<file path="src/rtl/tmr_counter_ctl_if.sv">
// tmr_counter_ctl_if: control and status bundle for tmr_counter_ctl.
// TMR_FAULT_INJECT_EN adds the inj_en/inj_sel/inj_mask injection signals.
interface tmr_counter_ctl_if #(
    parameter int WIDTH  = 32,
    parameter int FCNT_W = 8
);
    logic              en;
    logic              up;
    logic              clr;
    logic              load;
    logic [WIDTH-1:0]  load_val;
    logic              fault_clr;
    logic [WIDTH-1:0]  q_out;
    logic              tc;
    logic [2:0]        fault_sticky;
    logic [FCNT_W-1:0] fault_cnt;
    logic              multi_err;
`ifdef TMR_FAULT_INJECT_EN
    logic              inj_en;
    logic [1:0]        inj_sel;
    logic [WIDTH-1:0]  inj_mask;
    modport master (output en, up, clr, load, load_val, fault_clr, inj_en, inj_sel, inj_mask,
                    input q_out, tc, fault_sticky, fault_cnt, multi_err);
    modport slave  (input en, up, clr, load, load_val, fault_clr, inj_en, inj_sel, inj_mask,
                    output q_out, tc, fault_sticky, fault_cnt, multi_err);
`else
    modport master (output en, up, clr, load, load_val, fault_clr,
                    input q_out, tc, fault_sticky, fault_cnt, multi_err);
    modport slave  (input en, up, clr, load, load_val, fault_clr,
                    output q_out, tc, fault_sticky, fault_cnt, multi_err);
`endif
endinterface

</file>
<file path="src/rtl/tmr_counter_ctl.sv">
// tmr_counter_ctl: triple-redundant up/down modulo counter with voting, self-repair and fault status.
// Optional TMR_FAULT_INJECT_EN enables per-replica XOR fault injection.
module tmr_counter_ctl #(
    parameter int               WIDTH     = 32,
    parameter logic [WIDTH-1:0] MAX_COUNT = {WIDTH{1'b1}},
    parameter int               FCNT_W    = 8
) (
    input logic clk,
    input logic rst_n,
    tmr_counter_ctl_if.slave bus
);
    logic [WIDTH-1:0]  q0, q1, q2, r0, r1, r2, voted, nxt, m0, m1, m2;
    logic [2:0]        mis, sticky;
    logic [FCNT_W-1:0] fcnt;
    logic              multi, merr;
    assign r0 = q0;
    assign r1 = q1;
    assign r2 = q2;
    assign voted = (r0 & r1) | (r0 & r2) | (r1 & r2);
    assign mis = {r2 != voted, r1 != voted, r0 != voted};
    assign multi = (r0 != r1) && (r0 != r2) && (r1 != r2);
    // Every replica steps from the vote, so one upset replica is repaired on the next edge.
    assign nxt = bus.clr  ? '0 :
                 bus.load ? (bus.load_val > MAX_COUNT ? MAX_COUNT : bus.load_val) :
                 !bus.en  ? voted :
                 bus.up   ? (voted >= MAX_COUNT ? '0 : voted + 1'b1) :
                            (voted == '0 ? MAX_COUNT : voted - 1'b1);
`ifdef TMR_FAULT_INJECT_EN
    assign m0 = (bus.inj_en && bus.inj_sel == 2'd0) ? bus.inj_mask : '0;
    assign m1 = (bus.inj_en && bus.inj_sel == 2'd1) ? bus.inj_mask : '0;
    assign m2 = (bus.inj_en && bus.inj_sel == 2'd2) ? bus.inj_mask : '0;
`else
    assign m0 = '0;
    assign m1 = '0;
    assign m2 = '0;
`endif
    assign bus.q_out = voted;
    assign bus.tc = rst_n && bus.en && !bus.clr && !bus.load &&
                    (bus.up ? voted == MAX_COUNT : voted == '0);
    assign bus.fault_sticky = sticky;
    assign bus.fault_cnt = fcnt;
    assign bus.multi_err = merr;
    always_ff @(posedge clk or negedge rst_n)
        if (!rst_n) begin
            q0     <= '0;
            q1     <= '0;
            q2     <= '0;
            sticky <= '0;
            fcnt   <= '0;
            merr   <= 1'b0;
        end else begin
            q0     <= nxt ^ m0;
            q1     <= nxt ^ m1;
            q2     <= nxt ^ m2;
            sticky <= (bus.fault_clr ? 3'b000 : sticky) | mis;
            fcnt   <= bus.fault_clr ? FCNT_W'(|mis) : fcnt + FCNT_W'(|mis && fcnt != '1);
            merr   <= (!bus.fault_clr && merr) || multi;
        end
endmodule

</file>
<file path="src/flat_wrapper.sv">
// flat-port wrapper written by rule: the top's interface ports become plain ports
module tmr_counter_ctl_flat 
#(
    parameter int               WIDTH     = 32,
    parameter logic [WIDTH-1:0] MAX_COUNT = {WIDTH{1'b1}},
    parameter int               FCNT_W    = 8
)
  (clk, rst_n, bus_en, bus_up, bus_clr, bus_load, bus_load_val, bus_fault_clr, bus_q_out, bus_tc, bus_fault_sticky, bus_fault_cnt, bus_multi_err);
  tmr_counter_ctl_if #(.WIDTH(WIDTH), .FCNT_W(FCNT_W)) bus_i ();
  input logic clk;
  input logic rst_n;
  input wire logic [$bits(bus_i.en)-1:0] bus_en;
  input wire logic [$bits(bus_i.up)-1:0] bus_up;
  input wire logic [$bits(bus_i.clr)-1:0] bus_clr;
  input wire logic [$bits(bus_i.load)-1:0] bus_load;
  input wire logic [$bits(bus_i.load_val)-1:0] bus_load_val;
  input wire logic [$bits(bus_i.fault_clr)-1:0] bus_fault_clr;
  output wire logic [$bits(bus_i.q_out)-1:0] bus_q_out;
  output wire logic [$bits(bus_i.tc)-1:0] bus_tc;
  output wire logic [$bits(bus_i.fault_sticky)-1:0] bus_fault_sticky;
  output wire logic [$bits(bus_i.fault_cnt)-1:0] bus_fault_cnt;
  output wire logic [$bits(bus_i.multi_err)-1:0] bus_multi_err;
  assign bus_i.en = bus_en;
  assign bus_i.up = bus_up;
  assign bus_i.clr = bus_clr;
  assign bus_i.load = bus_load;
  assign bus_i.load_val = bus_load_val;
  assign bus_i.fault_clr = bus_fault_clr;
  assign bus_q_out = bus_i.q_out;
  assign bus_tc = bus_i.tc;
  assign bus_fault_sticky = bus_i.fault_sticky;
  assign bus_fault_cnt = bus_i.fault_cnt;
  assign bus_multi_err = bus_i.multi_err;
  tmr_counter_ctl #(.WIDTH(WIDTH), .MAX_COUNT(MAX_COUNT), .FCNT_W(FCNT_W)) u_core (.clk(clk), .rst_n(rst_n), .bus(bus_i));
endmodule
</file>
<file path="config.mk">
export PLATFORM = asap7
export DESIGN_NAME = tmr_counter_ctl_flat
export DESIGN_NICKNAME = d
export VERILOG_FILES = /design/src/rtl/tmr_counter_ctl_if.sv /design/src/rtl/tmr_counter_ctl.sv /design/src/flat_wrapper.sv
export SDC_FILE = /design/constraint.sdc
export NUM_CORES = 1
export LEC_CHECK = 0
export BUFFER_PORTS_ARGS = -buffer_cell BUFx3_ASAP7_75t_R
export CAP_MARGIN = 20
export CORE_MARGIN = 0.75
export CORE_UTILIZATION = 40
export CORNER = BC
export CTS_CLUSTER_SIZE = 30
export DETAILED_ROUTE_END_ITERATION = 16
export PLACE_DENSITY_LB_ADDON = 0.25
export SLEW_MARGIN = 40
export SYNTH_ARGS = -nofsm -noshare
export SYNTH_HDL_FRONTEND = slang
export SYNTH_SLANG_ARGS = --single-unit
</file>
<file path="constraint.sdc">
# times in ps, capacitances in fF
create_clock -name clk -period 290 [get_ports clk]
set_clock_uncertainty 20 [all_clocks]
set_input_delay 14.5 -clock clk [delete_from_list [all_inputs] [get_ports clk]]
set_output_delay 14.5 -clock clk [all_outputs]
set_load 2 [all_outputs]
</file>
Yosys cells after proc, flatten, opt, wreduce, memory -nomap -nowiden --
Cells that the tools add are included.
Cells by class: shift-type cells 0, eq/ne operators 3, bitwise operators 4, multiply operators 0, $lt $le $gt $ge 1, div/mod/pow operators 0, add/subtract/negate cells 3, reductions and logical operators 10, muxes and demuxes 9
Operators by type and width (count):
- $mux 32 | 6
- $or 32x32->32 | 2
- $add 32x1->32 const B | 1
- $and 32x32->32 | 1
- $eq 32x32->1 const B | 1
- $ge 32x32->1 const B | 1
- $logic_not 32->1 | 1
- $ne 32x32->1 | 1
- $sub 32x1->32 const B | 1
- $add 8x1->8 | 1
- $mux 8 | 1
- $ne 8x8->1 const B | 1
- $logic_and 1x1->1 | 6
- $logic_not 1->1 | 3
- $mux 3 | 1
- $or 3x3->3 | 1
- $mux 1 | 1
Word-level totals: bits in read-only memories 0, latch bits 0, RAM bits 0, word-level logic and storage cells 34, bits of input ports 39, output and inout port bits 45, register bits 44, memories kept 0

Longest topological paths before layout --
Gate-level depths: netlist (run 1).
depth in word-level cells 9, depth in mapped cells 8, depth with buffers taken out 6

Worst setup path before layout (run 1) --
Ideal clock, no wire load.
path type reg-to-reg, start register u_core.q0[11], end register u_core.q0[31], setup time 14.6 ps, slack 50.4 ps, clock period less this slack 239.6 ps, data required time 255.4 ps, buffers on the path 1, stages on the path, launching flop included 8, arrival time 204.9 ps, path through DFFASRHQNx1 BUFx6f OR5x1 OR5x1 OR5x1 AO21x2 XNOR2x1 AO21x2
On the way: longest elaborated chain between the ends 9, elaborated cells on any way between the ends 13, those cells by class add/sub: 2; order compare: 1; mux: 6; bitwise: 3; reduce/logical: 1
RTL lines:
- from (decl) | RTL line tmr_counter_ctl.sv:12 | logic [WIDTH-1:0] q0, q1, q2, r0, r1, r2, voted, nxt, m0, m1, m2;
- from (signal assigned) | RTL line tmr_counter_ctl.sv:52 | q0 <= nxt ^ m0;
- $and 32x32->32 (*) | RTL line tmr_counter_ctl.sv:19 | assign voted = (r0 & r1) | (r0 & r2) | (r1 & r2);
- $or 32x32->32 | RTL line tmr_counter_ctl.sv:19
- $or 32x32->32 (*) | RTL line tmr_counter_ctl.sv:19
- $sub 32x1->32, or another cell as far along | RTL line tmr_counter_ctl.sv:27 | (voted == '0 ? MAX_COUNT : voted - 1'b1);
- $mux 32 (on tied branches) | RTL line tmr_counter_ctl.sv:27, tmr_counter_ctl.sv:26
- $mux 32 (*) | RTL line tmr_counter_ctl.sv:26 | bus.up ? (voted >= MAX_COUNT ? '0 : voted + 1'b1) :
- $mux 32 (*) | RTL line tmr_counter_ctl.sv:25 | !bus.en ? voted :
- $mux 32 (*) | RTL line tmr_counter_ctl.sv:24 | bus.load ? (bus.load_val > MAX_COUNT ? MAX_COUNT : bus.load_val) :
- $mux 32 (*) | RTL line tmr_counter_ctl.sv:23 | assign nxt = bus.clr ? '0 :
Mark *: on every way between the ends. The rest lies on a longest branch, timed or not.

Worst setup path after layout (run 1) --
start register u_core.q0[16], end output port bus_tc
On the way: longest elaborated chain between the ends 6, elaborated cells on any way between the ends 7, those cells by class eq/ne: 1; mux: 1; bitwise: 3; reduce/logical: 2
RTL lines:
- $and 32x32->32 (*) | RTL line tmr_counter_ctl.sv:19
- $or 32x32->32 | RTL line tmr_counter_ctl.sv:19
- $or 32x32->32 (*) | RTL line tmr_counter_ctl.sv:19
- $eq 32x32->1 or $logic_not 32->1 (tied branches) | RTL line tmr_counter_ctl.sv:39 | (bus.up ? voted == MAX_COUNT : voted == '0);
- $mux 1 (*) | RTL line tmr_counter_ctl.sv:39
- $logic_and 1x1->1 (*) | RTL line tmr_counter_ctl.sv:38 | assign bus.tc = rst_n && bus.en && !bus.clr && !bus.load &&
- to (decl) | RTL line flat_wrapper.sv:19 | output wire logic [$bits(bus_i.tc)-1:0] bus_tc;
Marked as above.

==> impl_results.md, run 1 <==
- Status: completed
- TritonRoute pass-1 iters: 4
- Syn. warnings: 1
- Post-DP HPWL: 982.6 um
- CP Launch Type: register
- Sw Pwr: 0.1994 mW
- M3 wire len: 710 um
- Final Setup Violations: 0
- Critical path, cell by cell: AND4x1, NAND3x1, OR5x1, NOR2x1, OA211x2, BUFx3
- Slew headroom: 63.12%
- I/O pin total: 84
- Site Rows: 41
- Total track usage: 10.59%
- Primary FF master, synth: DFFASRHQNx1
- Synth cell types: 42
- Critical Path AT: 248 ps
- Hold Path Class: in2reg
- Via-to-Cell Ratio: 7.073
- Switching share of power: 37.02%
- Final-report hold violation count: 0
- Setup_tns: 0 ps
- Gate power share: 42.5%
- FMAX: 3537 MHz
- Total CTS buffers: 5
- Overflow left after global routing: 0
- Clk pwr share: 29.3%
- CTS tree: built
- M2 WL: 497 um
- DRC: 0
- Setup crit end kind: primary output
- Vias in the first global route: 4,702
- Max cap viols: 0
- Area Growth Syn to Fin: 33.47%
- Post-Layout Inst Area: 66.46 um^2
- Synthesized flop and latch total: 33
- CP Class: reg2out
- First-pass GRT wire length: 2.212 mm
- Buf+Inv Stages, Crit Path: 1
- Wirelength, routed: 1.397 mm
- Sequential share of power: 28.2%
- Cell Pwr Density: 8105 mW/mm^2
- Asr flop ratio synth: 100.0%
- H-tree depth: 2
- R2r setup slk: 13 ps
- Die width: 12.66 um
- Initial core utilization: 40.43%
- I/O Buffers: 72
- Final min period: 282.7 ps
- Worst-path clk slew: 18 ps
- Largest net degree at the start of global routing: 34
- DR WL M4: 140 um
- Core Area: 123.1 um^2
- Mapped cell area: 49.79 um^2
- Later-pin clock latency in the skew report: 43 ps
- DR WL/cell: 1.987 um
- Mapped Cells: 427
- Final ANT Viol Nets: 0
- Int Pwr: 0.3392 mW
- Clock sinks: 33
- Fin crit share: 97.48%
- Number of DRC markers in iteration 0: 97
- LEAKAGE: 39.44 nW
- Crit-path max cell delay: 63 ps
- Total number of vias: 4,972
- Area after DPL: 56.80 um^2
- RD Place Congestion: 0.6393
- Clock buffer depth: 2
- Peak supply drop: 4431 uV
- Synth area leaders: DFFASRHQNx1, AND3x1, OR3x1
- Die area: 160.2 um^2
- Leading area contributor after synthesis: DFFASRHQNx1
- Sequential-to-total area share from yosys stat: 25.12%
- Worst Path Max Fanout: 9
- Crit path max-delay family: simple AND/OR/NAND/NOR gates
- Data required, critical path: 256 ps
- Synth top area share: 25.12%
- Root buf cell: BUFx4
- Final Slew Violations: 0
- Slew of the pin with the lowest slew margin: 118.0 ps
- Share of cells above drive strength 1: 46.70%
- Ant diodes: 0
- Layout net count: 659
- Critical Path Slowest Stage Cell: DFFASRHQNx1
- RSZ-0062 raised after global routing: no
- Die height: 12.66 um
- Mapped Avg Cell Area: 0.1166 um^2
[layout make-up]
cell class	instances	area, um^2
fill	738	56.69
multi-input combinational	293	30.84
timing repair buffer	195	15.59
sequential	33	12.51
tap	82	2.391
inverter	48	2.143
tie	44	1.925
clock buffer	7	0.9769
clock inverter	1	0.08748
[registers in the layout, indices dropped and copies added, names as in the netlist]
name / cells
u_core.q0: 32
u_core.bus.multi_err: 1
[layer usage]
| layer | share of wire (%) | GRT usage, % | vias up |
|---|---|---|---|
| M7 | 0.29 | 0.2843 | - |
| M1 | - | - | 1847 |
| M3 | 51 | 22.90 | 347 |
| M2 | 36 | 23.29 | 2700 |
| M4 | 10 | 2.393 | 72 |
| M5 | 3.1 | 2.502 | 4 |
| M6 | 0 | 0 | 2 |
[logic make-up after synthesis]
logic type      Yosys count  synth area share [%]
compound gates           68                 15.23
xor+xnor                 17                 5.534
buf+inv                  99                 12.77
flops                    33                 25.12
other cells               2                0.1757
simple gates            208                 41.17
[layout by cell type (no fill, tap or decap), types with 17 or more instances in the layout]
cell and n:
BUFx2 105, BUFx3 89, INVx1 45, AND3x1 33
DFFASRHQNx1 33, TIEHIx1 33, OR3x1 30, NOR2x1 24
AND2x2 23, AND4x1 17, AO21x1 17
[power by group through the flow]
stage	Clock (mW)	Combinational [mW]	Sequential [mW]
3_5_place_dp	0	0.186	0.159
4_1_cts	0.159	0.226	0.151
6_report	0.158	0.229	0.152
5_1_grt	0.164	0.238	0.153
3_3_place_gp	0	0.185	0.159
2_1_floorplan	0	0.165	0.141
[tightest hold or removal path, cell delays in order]
cell    delay (ps)
BUFx3           18
AO31x2          16
AND3x1          10
OA21x2          15
[synth_stat cells, drive strengths merged (8+ instances only)]
cell       instances
OA21              15
DFFASRHQN         33
BUF               51
OR2                9
AO32               8
AND3              33
AND5              12
OR5               13
XNOR2             16
AND2              23
AO21              19
INV               48
AND4              19
NOR2              24
OR3               32
NAND2             16
OR4               16
[per-stage QoR]
step | hold WS (ps) | util, % | setup WS (ps) | std cells | total power, mW
finish | 2.099 | 53.97 | 7.309 | 703 | 0.5387
global route | 2.146 | 53.97 | 1.618 | 703 | 0.5551
CTS | 1.464 | 53.75 | 1.500 | 700 | 0.5370
detailed placement | 0.1231 | 46.13 | 34.46 | 580 | 0.3441
global placement | -0.04000 | 46.13 | 38.79 | 580 | 0.3437
floorplan | -22.40 | - | 50.44 | 469 | 0.3058
[final timing paths]
check / start / to / cells after the start
max: u_core.q0[16] / bus_tc / 6
min: bus_en / u_core.q0[26] / 4
max reg2reg: u_core.q0[6] / u_core.q0[15] / 8
min reg2reg: u_core.bus.multi_err / u_core.bus.multi_err / 2
max in group asynchronous: rst_n / u_core.q0[10] / 4
min in group asynchronous: rst_n / u_core.q0[13] / 4
[timing repair]
action,4_1_cts,5_1_grt
hold endpoints to repair,66,0
setup endpoints to repair,1,1
hold buffers,105,0
setup buffers,7,3
gates resized for setup,0,0
Note: power is estimated with default switching activity, not from simulation.
==> run 2, diff against run 1 <==
--- a/config.mk
+++ b/config.mk
@@ -6,10 +6,10 @@
 export NUM_CORES = 1
 export LEC_CHECK = 0
 export BUFFER_PORTS_ARGS = -buffer_cell BUFx3_ASAP7_75t_R
-export CAP_MARGIN = 20
 export CORE_MARGIN = 0.75
 export CORE_UTILIZATION = 40
 export CORNER = BC
+export CTS_BUF_LIST = BUFx2_ASAP7_75t_R BUFx4_ASAP7_75t_R BUFx8_ASAP7_75t_R
 export CTS_CLUSTER_SIZE = 30
 export DETAILED_ROUTE_END_ITERATION = 16
 export PLACE_DENSITY_LB_ADDON = 0.25
==> impl_results.md, run 2 (synthesis gave the netlist of run 1 again) <==
- Status: completed (unchanged)
- Post-DP HPWL: 982.6 um (unchanged)
- Worst Reg-to-Reg Cells: 9 (was 8)
- Total track usage: 10.58% (was 10.59%)
- Final Slew Violations: 0 (unchanged)
- Tot Pwr: 0.4937 mW (was 0.5387 mW)
- Die width: 12.66 um (unchanged)
- Initial core utilization: 40.43% (unchanged)
- Via-to-Cell Ratio: 7.043 (was 7.073)
- Setup crit end kind: primary output (unchanged)
- Slew headroom: 64.00% (was 63.12%)
- First-pass GRT wire length: 2.212 mm (unchanged)
- Fin crit share: 97.46% (was 97.48%)
- CTS tree: built (unchanged)
- Area Growth Syn to Fin: 32.62% (was 33.47%)
- Largest Register: u_core.q0 (unchanged)
- Max cap viols: 0 (unchanged)
- Clock buffer depth: 2 (unchanged)
- WHS Path Cells: 5 (was 4)
- Die height: 12.66 um (unchanged)
- Worst Path Max Fanout: 9 (unchanged)
- Share of cells above drive strength 1: 46.61% (was 46.70%)
- Cell Pwr Density: 7476 mW/mm^2 (was 8105 mW/mm^2)
- CP Class: reg2out (unchanged)
- RD Place Congestion: 0.6393 (unchanged)
- I/O pin total: 84 (unchanged)
- Data required, critical path: 256 ps (about the same)
- Final-report hold violation count: 0 (unchanged)
- Most common cell after layout, fill and taps aside: BUFx2 (unchanged)
- Overflow left after global routing: 0 (unchanged)
- Site Rows: 41 (unchanged)
- Critical Path AT: 248 ps (about the same)
- Total number of vias: 4,944 (was 4,972)
- Final ANT Viol Nets: 0 (unchanged)
- Die area: 160.2 um^2 (unchanged)
- Later-pin clock latency in the skew report: 43 ps (about the same)
- Final Setup Violations: 0 (unchanged)
- Total CTS buffers: 5 (unchanged)
- RSZ-0062 raised after global routing: no (unchanged)
- Wirelength, routed: 1.394 mm (was 1.397 mm)
- Vias in the first global route: 4,699 (was 4,702)
- Slew of the pin with the lowest slew margin: 115.2 ps (was 118.0 ps)
- Largest register FFs: 32 (unchanged)
- DRC: 0 (unchanged)
- Layout net count: 658 (was 659)
- I/O Buffers: 72 (unchanged)
- Util after Layout: 53.62% (was 53.97%)
- Root buf cell: BUFx4 (unchanged)
- Most frequent cells in the layout: BUFx2, BUFx3, INVx1 (unchanged)
- CP Launch Type: register (unchanged)
- Core Area: 123.1 um^2 (unchanged)
- FMAX: 3538 MHz (was 3537 MHz)
- Hold WS: 0.3114 ps (was 2.099 ps)
- Number of DRC markers in iteration 0: 113 (was 97)
- TritonRoute pass-1 iters: 4 (unchanged)
- H-tree depth: 2 (unchanged)
- Peak supply drop: 4006 uV (was 4431 uV)
- Clock sinks: 33 (unchanged)
- DR WL/cell: 1.986 um (was 1.987 um)
- Worst-path clk slew: 18 ps (about the same)
- Final min period: 282.6 ps (was 282.7 ps)
- Hold Path Class: in2reg (unchanged)
- LEAKAGE: 39.00 nW (was 39.44 nW)
- Ant diodes: 0 (unchanged)
- FILL cells: 738 (unchanged)
- Largest net degree at the start of global routing: 34 (unchanged)
- Setup_tns: 0 ps (unchanged)
-- run 2: changes by cell type in the layout (fill, tap and decap cells not counted), sizes merged --
cell / change
BUF: -3
INV: +2
-- run 2: what timing repair did --
| item | 4_1_cts | 5_1_grt |
|---|---|---|
| setup buffers | 7 | 3 |
| resized for setup | 0 | 0 |
| endpoints found under the hold margin | 66 | 0 |
| hold buffers | 104 | 0 |
| endpoints found under the setup margin | 1 | 1 |
-- run 2: where the power goes --
part | total (mW) | leakage [nW] | switching (mW) | internal [mW]
sequential | 0.152 | 3.54 | 0.0234 | 0.128
combinational | 0.229 | 34.9 | 0.108 | 0.121
clock | 0.113 | 0.511 | 0.0673 | 0.0457
-- run 2: metrics by stage --
step / instances / instance area [um^2] / worst slack [ps]
after detailed placement: 580 / 56.80 / 34.46
after floorplan: 469 / 51.63 / 50.44
after CTS: 699 / 65.77 / 1.649
after global routing: 702 / 66.03 / 2.141
final: 702 / 66.03 / 7.379
after global placement: 580 / 56.80 / 38.79
-- run 2: final timing paths --
path / start / endpoint / slack, ps
max: u_core.q0[16] / bus_tc / 7
max in group asynchronous: rst_n / u_core.q0[6] / 220
min in group asynchronous: rst_n / u_core.q0[12] / 7
max reg2reg: u_core.q0[0] / u_core.q0[15] / 13
min reg2reg: u_core.bus.multi_err / u_core.bus.multi_err / 32
min: bus_load_val[26] / u_core.q0[26] / 0.3
-- run 2: cell type report --
class / count / area (um^2) / area share [%]
multi-input combinational: 293 / 30.84 / 46.70
timing repair buffer: 194 / 15.51 / 23.49
sequential: 33 / 12.51 / 18.94
tap: 82 / 2.391 / 3.621
inverter: 48 / 2.143 / 3.246
tie: 44 / 1.925 / 2.915
clock buffer: 5 / 0.5103 / 0.7728
clock inverter: 3 / 0.2041 / 0.3091
-- run 2: per-layer routing --
metal	routed length [um]	share of wire [%]	vias up	GRT usage (%)
M4	133	9.5	70	2.393
M7	4	0.29	-	0.2843
M5	40	2.9	4	2.347
M2	502	36	2672	23.22
M6	0	0	2	0
M3	713	51	353	23.05
M1	-	-	1843	-
-- run 2: critical path: stages (launching register included) --
cell	delay, ps
DFFASRHQNx1	63
AND4x1	48
NAND3x1	11
OR5x1	38
NOR2x1	9
OA211x2	20
BUFx3	14
==> run 3, diff against run 2 <==
--- a/config.mk
+++ b/config.mk
@@ -5,13 +5,13 @@
 export SDC_FILE = /design/constraint.sdc
 export NUM_CORES = 1
 export LEC_CHECK = 0
-export BUFFER_PORTS_ARGS = -buffer_cell BUFx3_ASAP7_75t_R
 export CORE_MARGIN = 0.75
 export CORE_UTILIZATION = 40
 export CORNER = BC
 export CTS_BUF_LIST = BUFx2_ASAP7_75t_R BUFx4_ASAP7_75t_R BUFx8_ASAP7_75t_R
 export CTS_CLUSTER_SIZE = 30
 export DETAILED_ROUTE_END_ITERATION = 16
+export DONT_BUFFER_PORTS = 1
 export PLACE_DENSITY_LB_ADDON = 0.25
 export SLEW_MARGIN = 40
 export SYNTH_ARGS = -nofsm -noshare
==> impl_results.md, run 3 (synthesis gave the netlist of run 1 again) <==
- Status: completed (unchanged)
- Tot Pwr: 0.4688 mW (was 0.4937 mW)
- Core Area: 123.1 um^2 (unchanged)
- Cell Pwr Density: 7624 mW/mm^2 (was 7476 mW/mm^2)
- H-tree depth: 2 (unchanged)
- CP Class: reg2out (unchanged)
- Fin crit share: 96.06% (was 97.46%)
- Total number of vias: 4,723 (was 4,944)
- Peak supply drop: 3965 uV (was 4006 uV)
- M2 WL: 514 um (was 502 um)
- Largest register FFs: 32 (unchanged)
- FMAX: 3590 MHz (was 3538 MHz)
- Top layer in use: M5 (was M7)
- Number of DRC markers in iteration 0: 122 (was 113)
- Layout net count: 611 (was 658)
- Multi-input gate area: 30.84 um^2 (unchanged)
- Site Rows: 41 (unchanged)
- Pre-CTS WS: 36.76 ps (was 34.46 ps)
- CTS tree: built (unchanged)
- Initial core utilization: 40.43% (unchanged)
- LEAKAGE: 35.41 nW (was 39.00 nW)
- I/O Buffers: 0 (was 72)
- Post-DP HPWL: 968.9 um (was 982.6 um)
- Final Slew Violations: 0 (unchanged)
- Die area: 160.2 um^2 (unchanged)
- DR WL M4: 145 um (was 133 um)
- Critical Path AT: 244 ps (was 248 ps)
- Die width: 12.66 um (unchanged)
- RD Place Congestion: 0.6214 (was 0.6393)
- Vias in the first global route: 4,291 (was 4,699)
- Setup ws final: 11.41 ps (was 7.379 ps)
- DR WL/cell: 2.206 um (was 1.986 um)
- Share of cells above drive strength 1: 42.23% (was 46.61%)
- Ant diodes: 0 (unchanged)
- RR Endpoint: u_core.q0[22] (was u_core.q0[15])
- Data required, critical path: 256 ps (about the same)
- Root buf cell: BUFx4 (unchanged)
- R2r setup slk: 15 ps (was 13 ps)
- FF/Latch Area: 12.51 um^2 (unchanged)
- Most frequent cells in the layout: BUFx2, INVx1, AND3x1, DFFASRHQNx1, TIEHIx1 (was BUFx2, BUFx3, INVx1)
- Die height: 12.66 um (unchanged)
- Largest net degree at the start of global routing: 46 (was 34)
- Largest Register: u_core.q0 (unchanged)
- Total CTS buffers: 5 (unchanged)
- FILL cells: 781 (was 738)
- Placed cells: 509 (was 580)
- RSZ-0062 raised after global routing: no (unchanged)
- Final ANT Viol Nets: 0 (unchanged)
- Final min period: 278.6 ps (was 282.6 ps)
- Clock buffer depth: 2 (unchanged)
- Reg2reg start: u_core.q0[4] (was u_core.q0[0])
- Worst Hold End: u_core.q0[16] (was u_core.q0[26])
- Slew headroom: 51.41% (was 64.00%)
- TritonRoute pass-1 iters: 4 (unchanged)
- WHS Path Cells: 5 (unchanged)
- Area Growth Syn to Fin: 23.48% (was 32.62%)
- Worst Path Max Fanout: 11 (was 9)
- DRC: 0 (unchanged)
- Worst-path clk slew: 18 ps (about the same)
- I/O pin total: 84 (unchanged)
- Overflow left after global routing: 0 (unchanged)
- Final-report hold violation count: 0 (unchanged)
- Via-to-Cell Ratio: 7.211 (was 7.043)
- Setup crit end kind: primary output (unchanged)
- Clock sinks: 33 (unchanged)
- Most common cell after layout, fill and taps aside: BUFx2 (unchanged)
- Max cap viols: 0 (unchanged)
- Post-Layout Cell Count: 655 (was 702)
- Slew of the pin with the lowest slew margin: 155.5 ps (was 115.2 ps)
- Worst Reg-to-Reg Cells: 8 (was 9)
- Hold Path Class: in2reg (unchanged)
- Total track usage: 10.70% (was 10.58%)
- First-pass GRT wire length: 2.186 mm (was 2.212 mm)
- CP Launch Type: register (unchanged)
- Final Setup Violations: 0 (unchanged)
- Wirelength, routed: 1.445 mm (was 1.394 mm)
- Setup_tns: 0 ps (unchanged)
- M3 wire len: 721 um (was 713 um)
- Hold path start: bus_load_val[16] (was bus_load_val[26])
- Later-pin clock latency in the skew report: 43 ps (about the same)
-- run 3: changes by cell type in the layout (fill, tap and decap cells not counted), sizes merged --
cell	delta
BUF	-47
-- run 3: per-layer routing --
metal  up-vias  track usage (%)
M7           -                0
M3         352            23.39
M5           0            2.915
M6           0                0
M4          81            2.788
M1        1750                -
M2        2540            22.74
-- run 3: worst max-delay path by stage --
stage	from	end	slack [ps]	depth (start not counted)
after global routing	u_core.q0[16]	bus_tc	3	5
after CTS	u_core.q0[1]	bus_tc	3	5
after global placement	u_core.q0[8]	u_core.q0[31]	37	6
final	u_core.q0[16]	bus_tc	11	5
after detailed placement	u_core.q0[8]	u_core.q0[31]	37	6
after floorplan	u_core.q0[11]	u_core.q0[31]	50	7
-- run 3: final cells by class --
type                    count  area share (%)
repair buffers            147           17.83
well taps                  82           3.889
clock inverters             3          0.3320
multi-input cells         293           50.15
inverters                  48           3.486
tie cells                  44           3.130
flip-flops and latches     33           20.35
clock buffers               5          0.8300
-- run 3: metrics by stage --
step | hold WS (ps) | utilization, % | cell area (um^2)
after CTS | -23.32 | 47.94 | 59.03
after global placement | -21.29 | 41.08 | 50.59
after floorplan | -22.40 | - | 51.63
final | 0.2203 | 49.93 | 61.48
after detailed placement | -21.53 | 41.08 | 50.59
after global routing | 0.4199 | 49.93 | 61.48
-- run 3: report_power, final --
group	internal [mW]	switching, mW
Sequential	0.128	0.0241
Combinational	0.102	0.102
Clock	0.0457	0.0672
Total	0.276	0.193
-- run 3: what timing repair did --
| action | CTS | global route |
|---|---|---|
| endpoints found under the setup margin | 0 | 1 |
| hold buffers | 106 | 24 |
| gates resized for setup | 0 | 0 |
| endpoints found under the hold margin | 66 | 15 |
| setup buffers | 0 | 8 |
-- run 3: critical path: stages, from the launching register on --
cell and delay [ps]:
DFFASRHQNx1 69, AND4x1 50, NAND3x1 10, OR5x1 38, NOR2x1 8, OA211x2 23
